===== src/rtl/cpu_datapath_mc_pkg.sv =====
// Shared definitions for the multicycle datapath: result-source codes,
// functional-unit opcodes and the FSM state encoding.
// Ports: none (package).
package cpu_pkg;

  // Result source select
  localparam logic [1:0] SRC_F   = 2'd0;
  localparam logic [1:0] SRC_PC  = 2'd1;
  localparam logic [1:0] SRC_RAM = 2'd2;
  localparam logic [1:0] SRC_IMM = 2'd3;

  // Functional-unit opcodes
  localparam logic [2:0] FS_PASS = 3'd0;  // A
  localparam logic [2:0] FS_ADD  = 3'd1;  // A + B
  localparam logic [2:0] FS_SUB  = 3'd2;  // A - B
  localparam logic [2:0] FS_AND  = 3'd3;  // A & B
  localparam logic [2:0] FS_OR   = 3'd4;  // A | B
  localparam logic [2:0] FS_XOR  = 3'd5;  // A ^ B
  localparam logic [2:0] FS_NOT  = 3'd6;  // ~A
  localparam logic [2:0] FS_SHL  = 3'd7;  // A << 1

  typedef enum logic [1:0] {
    ST_IDLE = 2'd0,
    ST_EXEC = 2'd1,
    ST_MEM  = 2'd2,
    ST_WB   = 2'd3
  } state_t;

endpackage


===== src/rtl/cpu_datapath_mc_fu.sv =====
// BUS_W-wide functional unit: purely combinational, result wraps modulo
// 2^BUS_W and there is no carry out.
// Ports: fs (opcode), a/b (operands) -> f (result).
module functional_unit_w
  import cpu_pkg::*;
#(
  parameter int BUS_W = 16,
  parameter int FS_W  = 3
) (
  input  logic [FS_W-1:0]  fs,
  input  logic [BUS_W-1:0] a,
  input  logic [BUS_W-1:0] b,
  output logic [BUS_W-1:0] f
);

  always_comb begin
    f = '0;
    case (fs)
      FS_W'(FS_PASS): f = a;
      FS_W'(FS_ADD):  f = a + b;
      FS_W'(FS_SUB):  f = a - b;
      FS_W'(FS_AND):  f = a & b;
      FS_W'(FS_OR):   f = a | b;
      FS_W'(FS_XOR):  f = a ^ b;
      FS_W'(FS_NOT):  f = ~a;
      FS_W'(FS_SHL):  f = a << 1;
      default:        f = '0;
    endcase
  end

endmodule


===== src/rtl/cpu_datapath_mc_reg_file.sv =====
// Register file: NUM_REGS x BUS_W, three asynchronous read ports (A, B, D),
// one synchronous write port, asynchronous active-low clear of every entry.
// Ports: clk, reset, we/wa/wd (write), ra/rb/rd -> a/b/d (reads).
module reg_file_p #(
  parameter  int BUS_W    = 16,
  parameter  int NUM_REGS = 16,
  localparam int ADDR_W   = $clog2(NUM_REGS)
) (
  input  logic              clk,
  input  logic              reset,
  input  logic              we,
  input  logic [ADDR_W-1:0] wa,
  input  logic [BUS_W-1:0]  wd,
  input  logic [ADDR_W-1:0] ra,
  input  logic [ADDR_W-1:0] rb,
  input  logic [ADDR_W-1:0] rd,
  output logic [BUS_W-1:0]  a,
  output logic [BUS_W-1:0]  b,
  output logic [BUS_W-1:0]  d
);

  logic [BUS_W-1:0] regs [NUM_REGS];

  always_ff @(posedge clk or negedge reset) begin
    if (!reset) begin
      for (int i = 0; i < NUM_REGS; i++) regs[i] <= '0;
    end else if (we) begin
      regs[wa] <= wd;
    end
  end

  assign a = regs[ra];
  assign b = regs[rb];
  assign d = regs[rd];

endmodule


===== src/rtl/cpu_datapath_mc.sv =====
// Multicycle CPU datapath: one micro-op per start pulse through
// IDLE -> EXEC -> [MEM] -> WB, with a req/ack data-memory port.
// Ports: control fields (DA/AA/BA/FS/MB/SRC/RW/MW/PC, start), memory
// (mem_req/we/addr/wdata/rdata/ack), status (busy/done/zero/neg), reads (Dout/Aout).
module cpu_datapath_mc
  import cpu_pkg::*;
#(
  parameter  int BUS_W      = 16,
  parameter  int NUM_REGS   = 16,
  parameter  int MEM_ADDR_W = 6,
  parameter  int FS_W       = 3,
  localparam int ADDR_W     = $clog2(NUM_REGS)
) (
  input  logic                  clk,
  input  logic                  reset,
  input  logic                  start,
  input  logic [ADDR_W-1:0]     DA,
  input  logic [ADDR_W-1:0]     AA,
  input  logic [ADDR_W-1:0]     BA,
  input  logic [FS_W-1:0]       FS,
  input  logic                  MB,
  input  logic [1:0]            SRC,
  input  logic                  RW,
  input  logic                  MW,
  input  logic [BUS_W-1:0]      PC,
  output logic                  mem_req,
  output logic                  mem_we,
  output logic [MEM_ADDR_W-1:0] mem_addr,
  output logic [BUS_W-1:0]      mem_wdata,
  input  logic [BUS_W-1:0]      mem_rdata,
  input  logic                  mem_ack,
  output logic                  busy,
  output logic                  done,
  output logic                  zero,
  output logic                  neg,
  output logic [BUS_W-1:0]      Dout,
  output logic [BUS_W-1:0]      Aout
);

  state_t state_q, state_d;

  // Micro-op fields latched at the IDLE->EXEC edge
  logic [ADDR_W-1:0] da_q, aa_q, ba_q;
  logic [FS_W-1:0]   fs_q;
  logic              mb_q, rw_q, mw_q;
  logic [1:0]        src_q;
  logic [BUS_W-1:0]  pc_q;

  logic [BUS_W-1:0]  f_q, rdata_q;
  logic [BUS_W-1:0]  a_rd, b_rd, b_op, f, result;
  logic [ADDR_W-1:0] ra;
  logic              reg_we;

  // Port A serves the operand during EXEC and Aout otherwise; only in EXEC
  // does Aout follow the latched source rather than the live AA input.
  assign ra = (state_q == ST_EXEC) ? aa_q : AA;
  assign Aout = a_rd;

  reg_file_p #(.BUS_W(BUS_W), .NUM_REGS(NUM_REGS)) u_rf (
    .clk  (clk),
    .reset(reset),
    .we   (reg_we),
    .wa   (da_q),
    .wd   (result),
    .ra   (ra),
    .rb   (ba_q),
    .rd   (DA),
    .a    (a_rd),
    .b    (b_rd),
    .d    (Dout)
  );

  assign b_op = mb_q ? BUS_W'(ba_q) : b_rd;

  functional_unit_w #(.BUS_W(BUS_W), .FS_W(FS_W)) u_fu (
    .fs(fs_q),
    .a (a_rd),
    .b (b_op),
    .f (f)
  );

  // FSM state register
  always_ff @(posedge clk or negedge reset) begin
    if (!reset) state_q <= ST_IDLE;
    else        state_q <= state_d;
  end

  // Next state and state-decoded outputs; mem_req is decoded from the
  // state so it falls the instant reset is asserted.
  always_comb begin
    state_d = state_q;
    busy    = 1'b1;
    done    = 1'b0;
    mem_req = 1'b0;
    unique case (state_q)
      ST_IDLE: begin
        busy = 1'b0;
        if (start) state_d = ST_EXEC;
      end
      ST_EXEC: state_d = (mw_q || src_q == SRC_RAM) ? ST_MEM : ST_WB;
      ST_MEM: begin
        mem_req = 1'b1;
        if (mem_ack) state_d = ST_WB;
      end
      ST_WB: begin
        done    = 1'b1;
        state_d = ST_IDLE;
      end
      default: state_d = ST_IDLE;
    endcase
  end

  // Field latches, F/flag registers, memory address/data latches, read capture
  always_ff @(posedge clk or negedge reset) begin
    if (!reset) begin
      da_q      <= '0;
      aa_q      <= '0;
      ba_q      <= '0;
      fs_q      <= '0;
      mb_q      <= 1'b0;
      src_q     <= SRC_F;
      rw_q      <= 1'b0;
      mw_q      <= 1'b0;
      pc_q      <= '0;
      f_q       <= '0;
      zero      <= 1'b0;
      neg       <= 1'b0;
      mem_we    <= 1'b0;
      mem_addr  <= '0;
      mem_wdata <= '0;
      rdata_q   <= '0;
    end else begin
      case (state_q)
        ST_IDLE: begin
          if (start) begin
            da_q  <= DA;
            aa_q  <= AA;
            ba_q  <= BA;
            fs_q  <= FS;
            mb_q  <= MB;
            src_q <= SRC;
            rw_q  <= RW;
            mw_q  <= MW;
            pc_q  <= PC;
          end
        end
        ST_EXEC: begin
          f_q       <= f;
          zero      <= (f == '0);
          neg       <= f[BUS_W-1];
          mem_addr  <= a_rd[MEM_ADDR_W-1:0];
          mem_wdata <= b_rd;
          mem_we    <= mw_q;
        end
        ST_MEM: begin
          if (mem_ack) rdata_q <= mem_rdata;
        end
        default: ;
      endcase
    end
  end

  // Result mux; the immediate is {AA,BA} sign-extended to the bus width
  always_comb begin
    result = f_q;
    case (src_q)
      SRC_F:   result = f_q;
      SRC_PC:  result = pc_q;
      SRC_RAM: result = rdata_q;
      SRC_IMM: result = BUS_W'($signed({aa_q, ba_q}));
      default: result = f_q;
    endcase
  end

  // The write lands on the WB->IDLE edge
  assign reg_we = done && rw_q;

endmodule

===== config.mk =====
export PLATFORM = asap7
export DESIGN_NAME = cpu_datapath_mc
export DESIGN_NICKNAME = d
export VERILOG_FILES = /design/src/rtl/cpu_datapath_mc_pkg.sv /design/src/rtl/cpu_datapath_mc_fu.sv /design/src/rtl/cpu_datapath_mc_reg_file.sv /design/src/rtl/cpu_datapath_mc.sv
export SDC_FILE = /design/constraint.sdc
export NUM_CORES = 1
export LEC_CHECK = 0
export ABC_AREA = 1
export BUFFER_PORTS_ARGS = -buffer_cell BUFx4_ASAP7_75t_R
export CORE_ASPECT_RATIO = 1.25
export CORE_MARGIN = 1
export CORE_UTILIZATION = 48
export CORNER = WC
export CTS_BUF_LIST = BUFx8_ASAP7_75t_R
export DETAILED_ROUTE_END_ITERATION = 8
export HOLD_SLACK_MARGIN = 12.0
export PLACE_DENSITY = 0.69
export REMOVE_ABC_BUFFERS = 1
export SETUP_SLACK_MARGIN = 50.0
export SLEW_MARGIN = 30
export SYNTH_ARGS = -nofsm -noshare
export SYNTH_HDL_FRONTEND = slang
export SYNTH_SLANG_ARGS = --single-unit

===== constraint.sdc =====
# times in ps, capacitances in fF
create_clock -name clk -period 2000 [get_ports clk]
set_clock_uncertainty 5 [all_clocks]
set_input_delay 100 -clock clk [delete_from_list [all_inputs] [get_ports clk]]
set_output_delay 100 -clock clk [all_outputs]
set_load 3 [all_outputs]

Word-level counts from Yosys, hierarchy flattened
Cells that the tools add are included.
{"block": "op_classes", "n_addsub": 2, "n_mul": 0, "n_div": 0, "magnitude_cmp": 5, "n_eq_ne": 15, "shift": 0, "mux": 23, "bitwise_logic": 8, "n_reduce_logical": 10}
{"op": "bitwise mux 256 bit", "count": 1}
{"op": "binary-select mux 16 bit (select 4 bit)", "count": 3}
{"op": "two-way mux 16 bit", "count": 8}
{"op": "one-hot mux 16 bit (8 select lines)", "count": 1}
{"op": "demux 16 bit (select 4 bit)", "count": 1}
{"op": "one-hot mux 16 bit (4 select lines)", "count": 1}
{"op": ">= comparator 5 bit (second input constant)", "count": 4}
{"op": "inverter 4 -> 5 bit", "count": 4}
{"op": "adder 16 bit", "count": 1}
{"op": "AND 16 bit", "count": 1}
{"op": "logical NOT 16 bit", "count": 1}
{"op": "inverter 16 bit", "count": 1}
{"op": "OR 16 bit", "count": 1}
{"op": "subtractor 16 bit", "count": 1}
{"op": "XOR 16 bit", "count": 1}
{"op": "equality test 3 bit (second input constant)", "count": 4}
{"op": "equality test 2 bit (second input constant)", "count": 4}
{"op": "one-hot mux 2 bit (4 select lines)", "count": 1}
{"op": "equality test 3 x 2 -> 1 bit (second input constant)", "count": 2}
{"op": "AND reduction 2 bit", "count": 3}
{"op": "< comparator 5 x 1 -> 1 bit (second input constant)", "count": 1}
{"op": "equality test 2 x 1 -> 1 bit (second input constant)", "count": 2}
{"op": "logical NOT 2 bit", "count": 2}
{"op": "two-way mux 1 bit", "count": 4}
{"op": "other kinds (7)", "count": 10}
{"block": "totals", "ff_bits": 351, "latchBits": 0, "ram_bits": 0, "romBits": 0, "out_inout_bits": 60, "elab_cells": 96, "n_memories": 0}

Logic depth before layout (Yosys ltp)
Gate-level depths: netlist (run 1).
{"block": "logic_depth", "depth_word": 9, "ltp_mapped": 29, "ltp_nobuf": 26}

Modules after synthesis
A second synthesis (run 1) with hierarchy kept.
{"block": "hier_totals", "hier_cells": 3383, "hier_area_um2": 438.741}
{"module": "reg_file_p", "n_inst": 1, "cells_each": 2448, "area_each_um2": 322.408, "seq_area_each_um2": 97.044}
{"module": "cpu_datapath_mc", "n_inst": 1, "cells_each": 462, "area_each_um2": 70.086, "seq_area_each_um2": 35.634}
{"module": "functional_unit_w", "n_inst": 1, "cells_each": 473, "area_each_um2": 46.248, "seq_area_each_um2": 0.000}

Worst setup path before layout (run 1)
OpenSTA, ideal clock, no wires.
{"block": "synth_timing", "path_type": "register to register", "startpoint": "register ba_q[0]", "endpoint": "register zero", "setup_time_ps": 36.9, "arrival_time_ps": 878.6, "setup_slack_ps": 1079.5, "stages_incl_launch_ff": 28, "n_path_buf": 1, "synth_period_minus_slack_ps": 920.5, "path_cell_list": "DFFASRHQNx1 > INVx4 > BUFx12f > NOR2x1 > OAI21x1 > AOI21x1 > NAND2x1 > NAND2x1 > AOI21x1 > NOR2x1 > NAND2x1 > AOI21x1 > OAI21x1 > FAx1 > OA21x2 > OA21x2 > NAND3x1 > NOR2x1 > NAND2x1 > NOR2x1 > OAI21x1 > AOI211x1 > NAND2x1 > NOR2x1 > NAND2x1 > NOR2x1 > NAND2x1 > OAI21x1"}
{"block": "synth_between", "elab_chain_cells": 8}
{"item": "start: declaration", "line": "cpu_datapath_mc.sv:43", "text": "logic [ADDR_W-1:0] da_q, aa_q, ba_q;"}
{"item": "start signal: assignment", "line": "cpu_datapath_mc.sv:118", "text": "ba_q <= '0;"}
{"item": "start signal: assignment", "line": "cpu_datapath_mc.sv:138", "text": "ba_q <= BA;"}
{"item": "inverter 4 -> 5 bit (implied by the code)", "line": "cpu_datapath_mc_reg_file.sv:33", "text": "assign b = regs[rb];"}
{"item": "binary-select mux 16 bit (select 4 bit)", "line": "cpu_datapath_mc_reg_file.sv:33"}
{"item": "two-way mux 16 bit (implied by the code) (2 in a row)", "line": "cpu_datapath_mc_reg_file.sv:33"}
{"item": "two-way mux 16 bit (*)", "line": "cpu_datapath_mc.sv:73", "text": "assign b_op = mb_q ? BUS_W'(ba_q) : b_rd;"}
{"item": "subtractor 16 bit, or another cell as far along", "line": "cpu_datapath_mc_fu.sv:21", "text": "FS_W'(FS_SUB): f = a - b;"}
{"item": "one-hot mux 16 bit (8 select lines) (*)", "line": "cpu_datapath_mc_fu.sv:18", "text": "case (fs)"}
{"item": "logical NOT 16 bit (*)", "line": "cpu_datapath_mc.sv:149", "text": "zero <= (f == '0);"}
{"item": "end signal: assignment", "line": "cpu_datapath_mc.sv:149"}
{"item": "end: declaration", "line": "cpu_datapath_mc.sv:34", "text": "output logic zero,"}
Every way passes the cells marked *; elsewhere a longest branch is shown, timed or not. The select of a mux whose other input is x is not followed.
A chain may end at the register's enable or synchronous reset.

Worst setup path in the final report (run 1)
{"block": "layout_timing", "startpoint": "register state_q[0]", "endpoint": "register zero"}
{"block": "layout_between", "elab_chain_cells": 9}
{"item": "start: declaration", "line": "cpu_datapath_mc.sv:40", "text": "state_t state_q, state_d;"}
{"item": "start signal: assignment", "line": "cpu_datapath_mc.sv:85", "text": "else state_q <= state_d;"}
{"item": "equality test 2 x 1 -> 1 bit (*)", "line": "cpu_datapath_mc.sv:56, cpu_datapath_mc.sv:133"}
{"item": "two-way mux 4 bit", "line": "cpu_datapath_mc.sv:56", "text": "assign ra = (state_q == ST_EXEC) ? aa_q : AA;"}
{"item": "inverter 4 -> 5 bit (implied by the code)", "line": "cpu_datapath_mc_reg_file.sv:32", "text": "assign a = regs[ra];"}
{"item": "binary-select mux 16 bit (select 4 bit)", "line": "cpu_datapath_mc_reg_file.sv:32"}
{"item": "two-way mux 16 bit (implied by the code) (2 in a row)", "line": "cpu_datapath_mc_reg_file.sv:32"}
{"item": "subtractor 16 bit, or another cell as far along", "line": "cpu_datapath_mc_fu.sv:21"}
{"item": "one-hot mux 16 bit (8 select lines)", "line": "cpu_datapath_mc_fu.sv:18"}
{"item": "logical NOT 16 bit", "line": "cpu_datapath_mc.sv:149"}
Marks and branches as above.

==> reports/qor.txt, run 1 <==
M3 routed WL - 6490 um
Setup crit start kind - flip-flop
ranking of synthesized cells by area - DFFASRHQNx1, AO21x1, NOR2x1
most used cell, CP - NAND2x1
Post-CTS Setup Inserts - 0
PwrDens - 3240 nW/um^2
combinational family with the most area after synthesis - compound AO/OA/AOI/OAI gates
DRC - 0
share of layout cells above drive strength 1 - 0.185
Slew HR - 0.317
Yosys reg bits - 350
Area Growth Syn to Fin - 9.67%
worst endpoint data arrival time - 1416 ps
Period Utilization, post-route - 0.652
Min Clock Period, post-route - 1305 ps
xor/xnor share of the synthesized area - 0.00232
Max stage delay on crit path - 144 ps
setup violators final - 0
Non-Filler Cell Area, Final - 454 sq um
pin count of the biggest net entering global routing - 78
fmax - 766 MHz
Psw - 778 uW
share of the synthesized area in the top cell type - 0.320
R2R Setup Slk - 695 ps
routability cong. - 0.662
Fill cells - 4837
final hold viol count - 0
Clock power frac - 0.095
routed wl M4 - 1620 um
crit-path max FO - 54
Worst R2R End - zero$_DFFE_PN0P_
ys async rst share - 1.00
worst r2r src - state_q[0]$_DFFE_PN0P_
Switching Share - 0.528
adder-cell share of the synthesized area - 0.000810
Most used DFF post-synth - DFFASRHQNx1
area share of and/or/nand/nor cells after synthesis - 0.206
Logic pwr share - 0.715
Cell Count, Final, Fillers Out - 4234
total number of vias - 33875
Internal - 689 uW
clock sinks - 350
DP HPWL - 8170 um
die area - 985 sq um
Synth Cell Area - 414 sq um
compound-cell area share of the yosys netlist - 0.364
post-DR wirelength/cell - 2.88 um
syn avg cell area - 0.117 sq um
H-tree levels - 2
Port Buffers - 115
slowest CP cell - DFFASRHQNx1
sequential power share - 0.190
maximum vdd ir drop - 2.09 mV
first-pass GRT wire length - 17700 um
RSZ-0062 raised after global routing - no
Antenna Nets Post-Route - 0
DR iter-0 viols - 725
CTS Buf Count - 44
Initial Util - 0.483
final net count - 3955
CTS tree - built
vias in the first global route - 29140
Post-Syn Instances - 3526
DP Area - 434 sq um
final WL - 12200 um
Clock Pin Slew Worst Setup and Hold Paths - 24 ps
worst skew pair latency - 127 ps
Slew @ Worst Pin - 219 ps
clk root buf - BUFx8
Worst Hold Class - input port to async pin
core area - 857 sq um
Post-CTS Hold Buffers - 49
Netlist cell types - 41
row cnt - 121
I/O Pins - 116
gr usage total - 0.146
Critical Path RT - 2111 ps
diodes inserted - 0
largest area contributor in the netlist - DFFASRHQNx1
status - finished clean
Setup Crit Path Kind - flip-flop to flip-flop
leak pwr - 4.72 uW
drt pass-1 iters - 6
Clock Path Buffers - 3
chip height - 34.8 um
WL M2 - 3690 um
max-slew violations - 0
Seq/Total Area, Yosys - 0.320
Die X-Extent - 28.3 um
worst r2r path cells - 29
Crit. End Element - flip-flop
yosys warns - 1
max-cap violations - 0
Overflow after GRT - 0
final core utilization - 0.530
Cells after DPL - 4083
vias per cell - 8.00
final cells by class:
class | instances | area (sq um) | area share
tie cells | 350 | 15.3 | 0.0337
inverters | 422 | 19.1 | 0.0421
multi-input cells | 2460 | 238 | 0.523
flip-flops and latches | 350 | 133 | 0.292
clock buffers | 57 | 9.97 | 0.0220
well taps | 303 | 8.84 | 0.0195
clock inverters | 22 | 1.15 | 0.00254
repair buffers | 270 | 29.5 | 0.0650
layout by cell type, fill, tap and decap left out, drive strengths merged, types with 17 or more instances in the layout:
| cell | Yosys | final |
|---|---|---|
| OA211 | 17 | 17 |
| NAND3 | 20 | 20 |
| AO21 | 786 | 786 |
| BUF | 293 | 327 |
| DFFASRHQN | 350 | 350 |
| NOR2 | 508 | 508 |
| OAI21 | 163 | 163 |
| INV | 422 | 444 |
| AND3 | 30 | 30 |
| TIEHI | 1 | 350 |
| AOI21 | 229 | 229 |
| AND2 | 45 | 45 |
| OR3 | 94 | 94 |
| AO32 | 19 | 19 |
| NAND2 | 228 | 228 |
| OA21 | 267 | 267 |
power by group through the flow:
stage,Combinational [uW],Sequential [uW],Clock [uW]
2_1_floorplan,868,294,0
3_3_place_gp,1020,281,0
3_5_place_dp,1030,281,0
4_1_cts,1030,279,140
5_1_grt,1090,283,146
6_report,1050,279,139
synth_stat cells, types with 14 or more instances:
master       instances
NOR2x1             504
AO32x1              19
OA21x2             267
BUFx3               32
OA211x2             17
AOI21x1            229
OAI21x1            163
NAND3x1             20
BUFx2              224
DFFASRHQNx1        350
NAND2x2             14
INVx2               17
BUFx6f              18
AND2x2              43
OR3x1               94
AOI22x1             14
NAND2x1            214
AO21x1             785
AND3x1              30
INVx1              398
sequential cells by signal, summed over array words and instances (netlist names), 2 cells and up:
signal / cells
u_rf.regs: 256
mem_wdata: 16
pc_q: 16
rdata_q: 16
f_q: 15
mem_addr: 6
aa_q: 4
ba_q: 4
da_q: 4
fs_q: 3
src_q: 2
state_q: 2
worst max-delay path by stage:
stage                                 from               end  slack [ps]  depth (start not counted)
detailed placement  state_q[0]$_DFFE_PN0P_  zero$_DFFE_PN0P_         631                         29
CTS                 state_q[0]$_DFFE_PN0P_  zero$_DFFE_PN0P_         627                         29
finish              state_q[0]$_DFFE_PN0P_  zero$_DFFE_PN0P_         695                         29
global placement    state_q[0]$_DFFE_PN0P_  zero$_DFFE_PN0P_         642                         29
global route        state_q[0]$_DFFE_PN0P_  zero$_DFFE_PN0P_         643                         29
floorplan              ba_q[0]$_DFFE_PN0P_  zero$_DFFE_PN0P_        -318                         26
worst max-delay path: cells and delay by family (launching register included):
| family | cells | cell delay (ps) |
|---|---|---|
| compound gates | 10 | 286 |
| flops | 1 | 144 |
| buf+inv | 4 | 298 |
| simple gates | 14 | 435 |
| fa+ha+maj | 1 | 87 |
kinds of logic after synthesis:
logic type,after synthesis
flops,350
buf+inv,715
fa+ha+maj,2
compound gates,1512
xor+xnor,6
other cells,1
simple gates,940
metrics by stage:
stage | TNS (ps) | setup slack [ps] | total power [uW] | hold WS (ps)
6_report | 0 | 695 | 1470 | 31.6
3_3_place_gp | 0 | 642 | 1300 | 78.3
3_5_place_dp | 0 | 631 | 1310 | 77.1
5_1_grt | 0 | 643 | 1520 | 21.7
4_1_cts | 0 | 627 | 1450 | 12.1
2_1_floorplan | -3490 | -318 | 1160 | 66.8
per-layer routing:
layer / vias to the layer above / track usage / share of wire
M4: 243 / 0.0277 / 0.13
M2: 18878 / 0.316 / 0.30
M3: 2696 / 0.328 / 0.53
M6: 0 / 0 / 0.00090
M5: 8 / 0.0334 / 0.033
M1: 12050 / - / -
M7: - / 0 / 0
Power figures use the tool's default switching activity.
==> run 2, diff against run 1 <==
ABC_AREA = 0   (was 1)
clock period = 1290 ps   (was 2000 ps; I/O delays follow)
==> run 2 against run 1 <==
  * Cell count decreased by 5.1%
  * Fmax increased by 9.2%
  * Area after synthesis decreased by 3.0%
  * Total power increased by 67%
  * Count of clock-buffer cells in the layout increased by 1
  * Combinational power increased by 67%
  * Critical path depth decreased by 12
  * Clock power increased by 60%
==> reports/qor.txt, run 2 <==
most frequent cells in the layout - NAND2x1, AO21x1, OA21x2
Max stage delay on crit path - 105 ps (-39 ps)
pin count of the biggest net entering global routing - 77 (-1.3%)
WL M2 - 3890 um (+5.4%)
Crit. End Element - flip-flop
RSZ-0062 raised after global routing - no
Post-Syn Instances - 3234 (-8.3%)
fmax - 837 MHz (+9.2%)
gr usage total - 0.158 (+0.0118)
worst endpoint data arrival time - 1281 ps (-135 ps)
leak pwr - 4.59 uW (-2.8%)
Bufs and invs on worst path - 2 (-2)
routability cong. - 0.681 (+2.8%)
Setup TNS - 0 ps (unchanged)
Synth Cell Area - 401 sq um (-3.0%)
final WL - 13000 um (+6.2%)
most common cell in the netlist - NAND2x1
Logic pwr share - 0.712 (-0.003)
CP Cell Sequence - BUFx3 > OR3x1 > NAND2x1 > BUFx3 > AO221x1 > OA21x2 > AOI211x1 > AOI21x1 > AOI21x1 > OR4x1 > OA31x2 > OA21x2 > AO211x2 > AND3x1 > OR5x1 > OR5x1 > OAI22x1
drt pass-1 iters - 5 (-1)
diodes inserted - 0 (unchanged)
Min Clock Period, post-route - 1195 ps (-110 ps)
Initial Util - 0.484 (+0.00114)
worst skew pair latency - 132 ps (+5 ps)
first-pass GRT wire length - 18400 um (+3.8%)
slowest CP cell - BUFx3
I/O Pins - 116 (unchanged)
Period Utilization, post-route - 0.926 (+0.274)
Die X-Extent - 27.9 um (-1.4%)
Switching Share - 0.453 (-0.0757)
Clock Path Buffers - 3 (unchanged)
most common library cells after synthesis - NAND2x1, AO21x1, OA21x2, DFFASRHQNx1, BUFx2
largest area contributor in the netlist - DFFASRHQNx1
vias in the first global route - 29262 (+0.42%)
M3 routed WL - 6600 um (+1.6%)
share of the synthesized area in the top cell type - 0.330 (+0.0101)
Final WS setup - 95.4 ps (-600 ps)
row cnt - 119 (-1.7%)
syn avg cell area - 0.124 sq um (+5.7%)
Most used DFF post-synth - DFFASRHQNx1
Port Buffers - 115 (unchanged)
CP top delay family - compound AO/OA/AOI/OAI gates
setup violators final - 0 (unchanged)
ranking of synthesized cells by area - DFFASRHQNx1, NAND2x1, OA21x2
Setup crit start kind - flip-flop
Slew HR - 0.215 (-0.102)
status - finished clean
share of layout cells above drive strength 1 - 0.345 (+0.160)
clock sinks - 350 (unchanged)
max reg flops - 256 (unchanged)
pre-CTS setup slack - 123 ps (-509 ps)
Clock power frac - 0.091 (-0.004)
Yosys reg bits - 350 (unchanged)
Worst Hold Class - input port to flip-flop
Biggest register - u_rf.regs
maximum vdd ir drop - 2.64 mV (+27%)
sequential power share - 0.197 (+0.007)
Antenna Nets Post-Route - 0 (unchanged)
total number of vias - 34781 (+2.7%)
Setup Crit Path Kind - flip-flop to flip-flop
routed wl M4 - 1930 um (+20%)
PwrDens - 5450 nW/um^2 (+68%)
ys async rst share - 1.00 (unchanged)
Critical Path RT - 1377 ps (-734 ps)
die area - 957 sq um (-2.9%)
Area Growth Syn to Fin - 12.0%
final hold viol count - 0 (unchanged)
Netlist cell types - 51 (+24%)
max-slew violations - 0 (unchanged)
crit-path max FO - 42 (-22%)
yosys warns - 1 (unchanged)
DRC - 0 (unchanged)
DR iter-0 viols - 1196 (+65%)
Post-CTS Setup Inserts - 0 (unchanged)
commonest non-fill, non-tap cell in the layout - NAND2x1
CTS Buf Count - 45 (+2.3%)
Internal - 1340 uW (+94%)
chip height - 34.3 um (-1.4%)
Slew @ Worst Pin - 251 ps (+32.6 ps)
max-cap violations - 0 (unchanged)
final net count - 3743 (-5.4%)
Seq/Total Area, Yosys - 0.330 (+0.0101)
post-DR wirelength/cell - 3.23 um (+12%)
vias per cell - 8.65 (+8.1%)
Psw - 1110 uW (+43%)
Overflow after GRT - 0 (unchanged)
Clock Pin Slew Worst Setup and Hold Paths - 25 ps (about the same)
core area - 829 sq um (-3.3%)
CTS tree - built
clk root buf - BUFx8
Cells after DPL - 3816 (-6.5%)
H-tree levels - 2 (unchanged)
DP HPWL - 8760 um (+7.3%)
Cell Count, Final, Fillers Out - 4020 (-5.1%)
## run 2: changes by cell type in the layout (fill, tap and decap cells not counted), sizes merged, moves of 70 or more
cell	delta
INV	-171
OAI21	-127
AOI21	-204
OA211	+239
AO21	-396
NAND2	+195
NOR2	-401
AND2	+70
OA21	+88
BUF	+86
AND3	+154
## run 2: timing repair
item,CTS,global route
setup endpoints to repair,0,0
hold endpoints to repair,113,10
hold buffers,100,1
## run 2: kinds of logic after synthesis
group                      share of synthesized area
AOI/OAI and AO/OA                              0.338
and+or+nand+nor                                0.233
buffers and inverters                         0.0833
DFF                                            0.330
xor gates and xnor gates                      0.0124
adders and majority gates                    0.00247
other                                       0.000109
## run 2: path summary, 6_finish.rpt
path	start	endpoint	slack, ps	cells after the start
worst min-delay path	DA[3]	da_q[3]$_DFFE_PN0P_	22	2
max in group asynchronous	reset	u_rf.regs[242]$_DFFE_PN0P_	966	8
worst max register to register	state_q[0]$_DFFE_PN0P_	zero$_DFFE_PN0P_	95	17
worst max-delay path	state_q[0]$_DFFE_PN0P_	zero$_DFFE_PN0P_	95	17
worst min register to register	zero$_DFFE_PN0P_	zero$_DFFE_PN0P_	80	1
min in group asynchronous	reset	ba_q[0]$_DFFE_PN0P_	38	5
## run 2: power by group through the flow
stage | sequential, uW | combinational, uW | clock (uW)
finish | 482 | 1750 | 223
global route | 487 | 1800 | 232
CTS | 478 | 1710 | 223
detailed placement | 482 | 1700 | 0
global placement | 483 | 1670 | 0
floorplan | 493 | 1400 | 0
## run 2: per-layer routing
metal,vias to the layer above,GRT usage,part of all wire
M7,-,0,0
M6,0,0,0.00039
M5,8,0.0430,0.042
M4,351,0.0448,0.15
M3,3134,0.336,0.51
M2,19324,0.344,0.30
M1,11964,-,-
## run 2: layout make-up
type / instances / area (sq um)
Fill cell: 4631 / 379
Multi-Input combinational cell: 2335 / 235
Sequential cell: 350 / 133
Timing Repair Buffer: 355 / 34.9
Tie cell: 350 / 15.3
Inverter: 249 / 11.1
Clock buffer: 58 / 10.1
Tap cell: 298 / 8.69
Clock inverter: 25 / 1.66
## run 2: stage by stage
stage / utilization / hold slack, ps / total power (uW) / area [sq um]
3_5_place_dp: 0.514 / 66.8 / 2180 / 427
6_report: 0.542 / 22.4 / 2450 / 450
3_3_place_gp: 0.510 / 67.6 / 2160 / 423
2_1_floorplan: - / 31.3 / 1890 / 394
5_1_grt: 0.542 / 12.9 / 2520 / 450
4_1_cts: 0.537 / 12.7 / 2410 / 446
==> run 3, diff against run 2 <==
ABC_AREA = 1   (was 0)
CORE_UTILIZATION = 50   (was 48)
PLACE_DENSITY = 0.71   (was 0.69)
==> run 3 against run 2 <==
  * Cell count up 6.5%
  * Wire length is 5.5% lower
  * Die area down 0.92%
  * Via count shrank 1.4%
  * First-iteration DRC count down 36%
  * Sequential share of layout area is 0.57 points lower
  * Register-to-register slack better by 20 ps
  * Worst hold slack better by 0.33 ps
  * Total power decreased by 6.6%
  * Combinational power decreased by 6%
  * Flip-flop and latch count did not move
  * Clock power barely moved
  * Largest cell class unchanged
==> reports/qor.txt, run 3 (synthesis results as in run 1) <==
chip height - 34.2 um (-0.47%)
first-pass GRT wire length - 17800 um (-3.5%)
worst endpoint data arrival time - 1264 ps (-17 ps)
GR peak layer - M3
Biggest register - u_rf.regs
final WL - 12300 um (-5.5%)
Initial Util - 0.506 (+0.0215)
core area - 819 sq um (-1.3%)
routability cong. - 0.661 (-2.9%)
share of layout cells above drive strength 1 - 0.195 (-0.149)
Setup crit start kind - flip-flop
I/O Pins - 116 (unchanged)
Logic pwr share - 0.715 (+0.003)
Internal - 1070 uW (-20%)
Antenna Nets Post-Route - 0 (unchanged)
sequential power share - 0.189 (-0.008)
vias per cell - 8.01 (-7.5%)
max reg flops - 256 (unchanged)
diodes inserted - 0 (unchanged)
fmax - 851 MHz (+1.7%)
M4 usage - 0.0316 (-0.0131)
status - finished clean
DR iter-0 viols - 767 (-36%)
gr usage total - 0.153 (-0.00499)
final core utilization - 0.560 (+0.0177)
setup violators final - 0 (unchanged)
post-DR wirelength/cell - 2.86 um (-11%)
crit-path max FO - 19 (-55%)
DP HPWL - 8070 um (-7.9%)
H-tree levels - 2 (unchanged)
max-cap violations - 0 (unchanged)
Cells after DPL - 4068 (+6.6%)
most frequent cells in the layout - AO21x1, NOR2x1, INVx1
Slew HR - 0.224 (+0.00966)
Crit. End Element - flip-flop
CTS Buf Count - 45 (unchanged)
clk root buf - BUFx8
die area - 948 sq um (-0.92%)
Switching Share - 0.528 (+0.0756)
PwrDens - 4990 nW/um^2 (-8.4%)
Clock Path Buffers - 3 (unchanged)
leak pwr - 4.80 uW (+4.5%)
Clock power frac - 0.096 (+0.005)
vias in the first global route - 29570 (+1.1%)
Cell Count, Final, Fillers Out - 4281 (+6.5%)
final hold slack - 22.8 ps (+0.332 ps)
Worst Hold Class - input port to flip-flop
commonest non-fill, non-tap cell in the layout - AO21x1
pin count of the biggest net entering global routing - 74 (-3.9%)
Clock Pin Slew Worst Setup and Hold Paths - 24 ps (about the same)
final net count - 4012 (+7.2%)
clock sinks - 350 (unchanged)
CTS tree - built
row cnt - 118 (-0.84%)
RSZ-0062 raised after global routing - no
Period Utilization, post-route - 0.911 (-0.0152)
Min Clock Period, post-route - 1175 ps (-19.6 ps)
Overflow after GRT - 0 (unchanged)
Critical Path RT - 1379 ps (+3 ps)
drt pass-1 iters - 7 (+2)
Setup Crit Path Kind - flip-flop to flip-flop
total number of vias - 34279 (-1.4%)
M2 Usage GRT - 0.332 (-0.0126)
Slew @ Worst Pin - 248 ps (-3.09 ps)
M3 GRT Util - 0.343 (+0.00639)
final hold viol count - 0 (unchanged)
Psw - 1210 uW (+9.0%)
maximum vdd ir drop - 2.81 mV (+6.5%)
max-slew violations - 0 (unchanged)
Die X-Extent - 27.7 um (-0.46%)
Area Growth Syn to Fin - 10.8%
Setup TNS - 0 ps (unchanged)
Port Buffers - 115 (unchanged)
worst skew pair latency - 131 ps (about the same)
DRC - 0 (unchanged)
run 3: critical path, stage by stage (launching register included):
cell and delay, ps:
DFFASRHQNx1 146, NAND2x2 106, BUFx2 104, NAND2x1 24, OA21x2 62, INVx2 66, BUFx2 97, AOI21x1 36
NOR2x1 88, NOR2x1 55, INVx2 30, NAND2x2 21, INVx1 25, NAND2x1 18, OAI21x1 31, AOI21x1 31
OAI21x1 25, NOR2x1 23, OAI21x1 30, OAI21x1 24, NOR2x1 24, NAND2x1 17, OAI21x1 18
run 3: stage by stage:
| step | cell area (sq um) | setup WS [ps] | total power, uW |
|---|---|---|---|
| after global placement | 432 | 155 | 2010 |
| final | 459 | 115 | 2290 |
| after CTS | 451 | 130 | 2240 |
| after detailed placement | 432 | 138 | 2020 |
| after global routing | 459 | 84.6 | 2360 |
| after floorplan | 405 | -1028 | 1800 |
run 3: routing by layer:
metal	part of all wire	routed length, um	vias to the layer above
M7	0.000082	1	-
M1	-	-	12161
M3	0.53	6470	2836
M5	0.031	384	4
M2	0.30	3710	19000
M6	0.00033	4	2
M4	0.14	1690	276
run 3: what timing repair did:
action                    4_1_cts  5_1_grt
hold buffers                  102        1
setup buffers                   0        0
hold endpoints to repair      120        1
run 3: path summary, 6_finish.rpt:
path                                         from                         end  slack (ps)  depth (start not counted)
setup / recovery           state_q[1]$_DFFE_PN0P_            zero$_DFFE_PN0P_         115                         22
hold / removal                              BA[1]         ba_q[1]$_DFFE_PN0P_          23                          4
setup reg to reg           state_q[1]$_DFFE_PN0P_            zero$_DFFE_PN0P_         115                         22
hold reg to reg                f_q[3]$_DFFE_PN0P_          f_q[3]$_DFFE_PN0P_          79                          1
max in group asynchronous                   reset          mem_we$_DFFE_PN0P_        1035                          5
min in group asynchronous                   reset  u_rf.regs[192]$_DFFE_PN0P_          25                          4
run 3: layout make-up:
class | instances | area [sq um]
tie | 350 | 15.3
clock inverter | 19 | 1.28
timing repair buffer | 326 | 34.0
multi-input combinational | 2460 | 238
inverter | 422 | 19.1
fill | 4654 | 360
clock buffer | 58 | 10.1
sequential | 350 | 133
tap | 296 | 8.63
run 3: power by group through the flow:
stage | Clock, uW | Sequential, uW | Combinational [uW]
2_1_floorplan | 0 | 455 | 1340
4_1_cts | 219 | 430 | 1590
3_5_place_dp | 0 | 434 | 1590
3_3_place_gp | 0 | 434 | 1580
5_1_grt | 229 | 438 | 1690
6_report | 220 | 432 | 1640
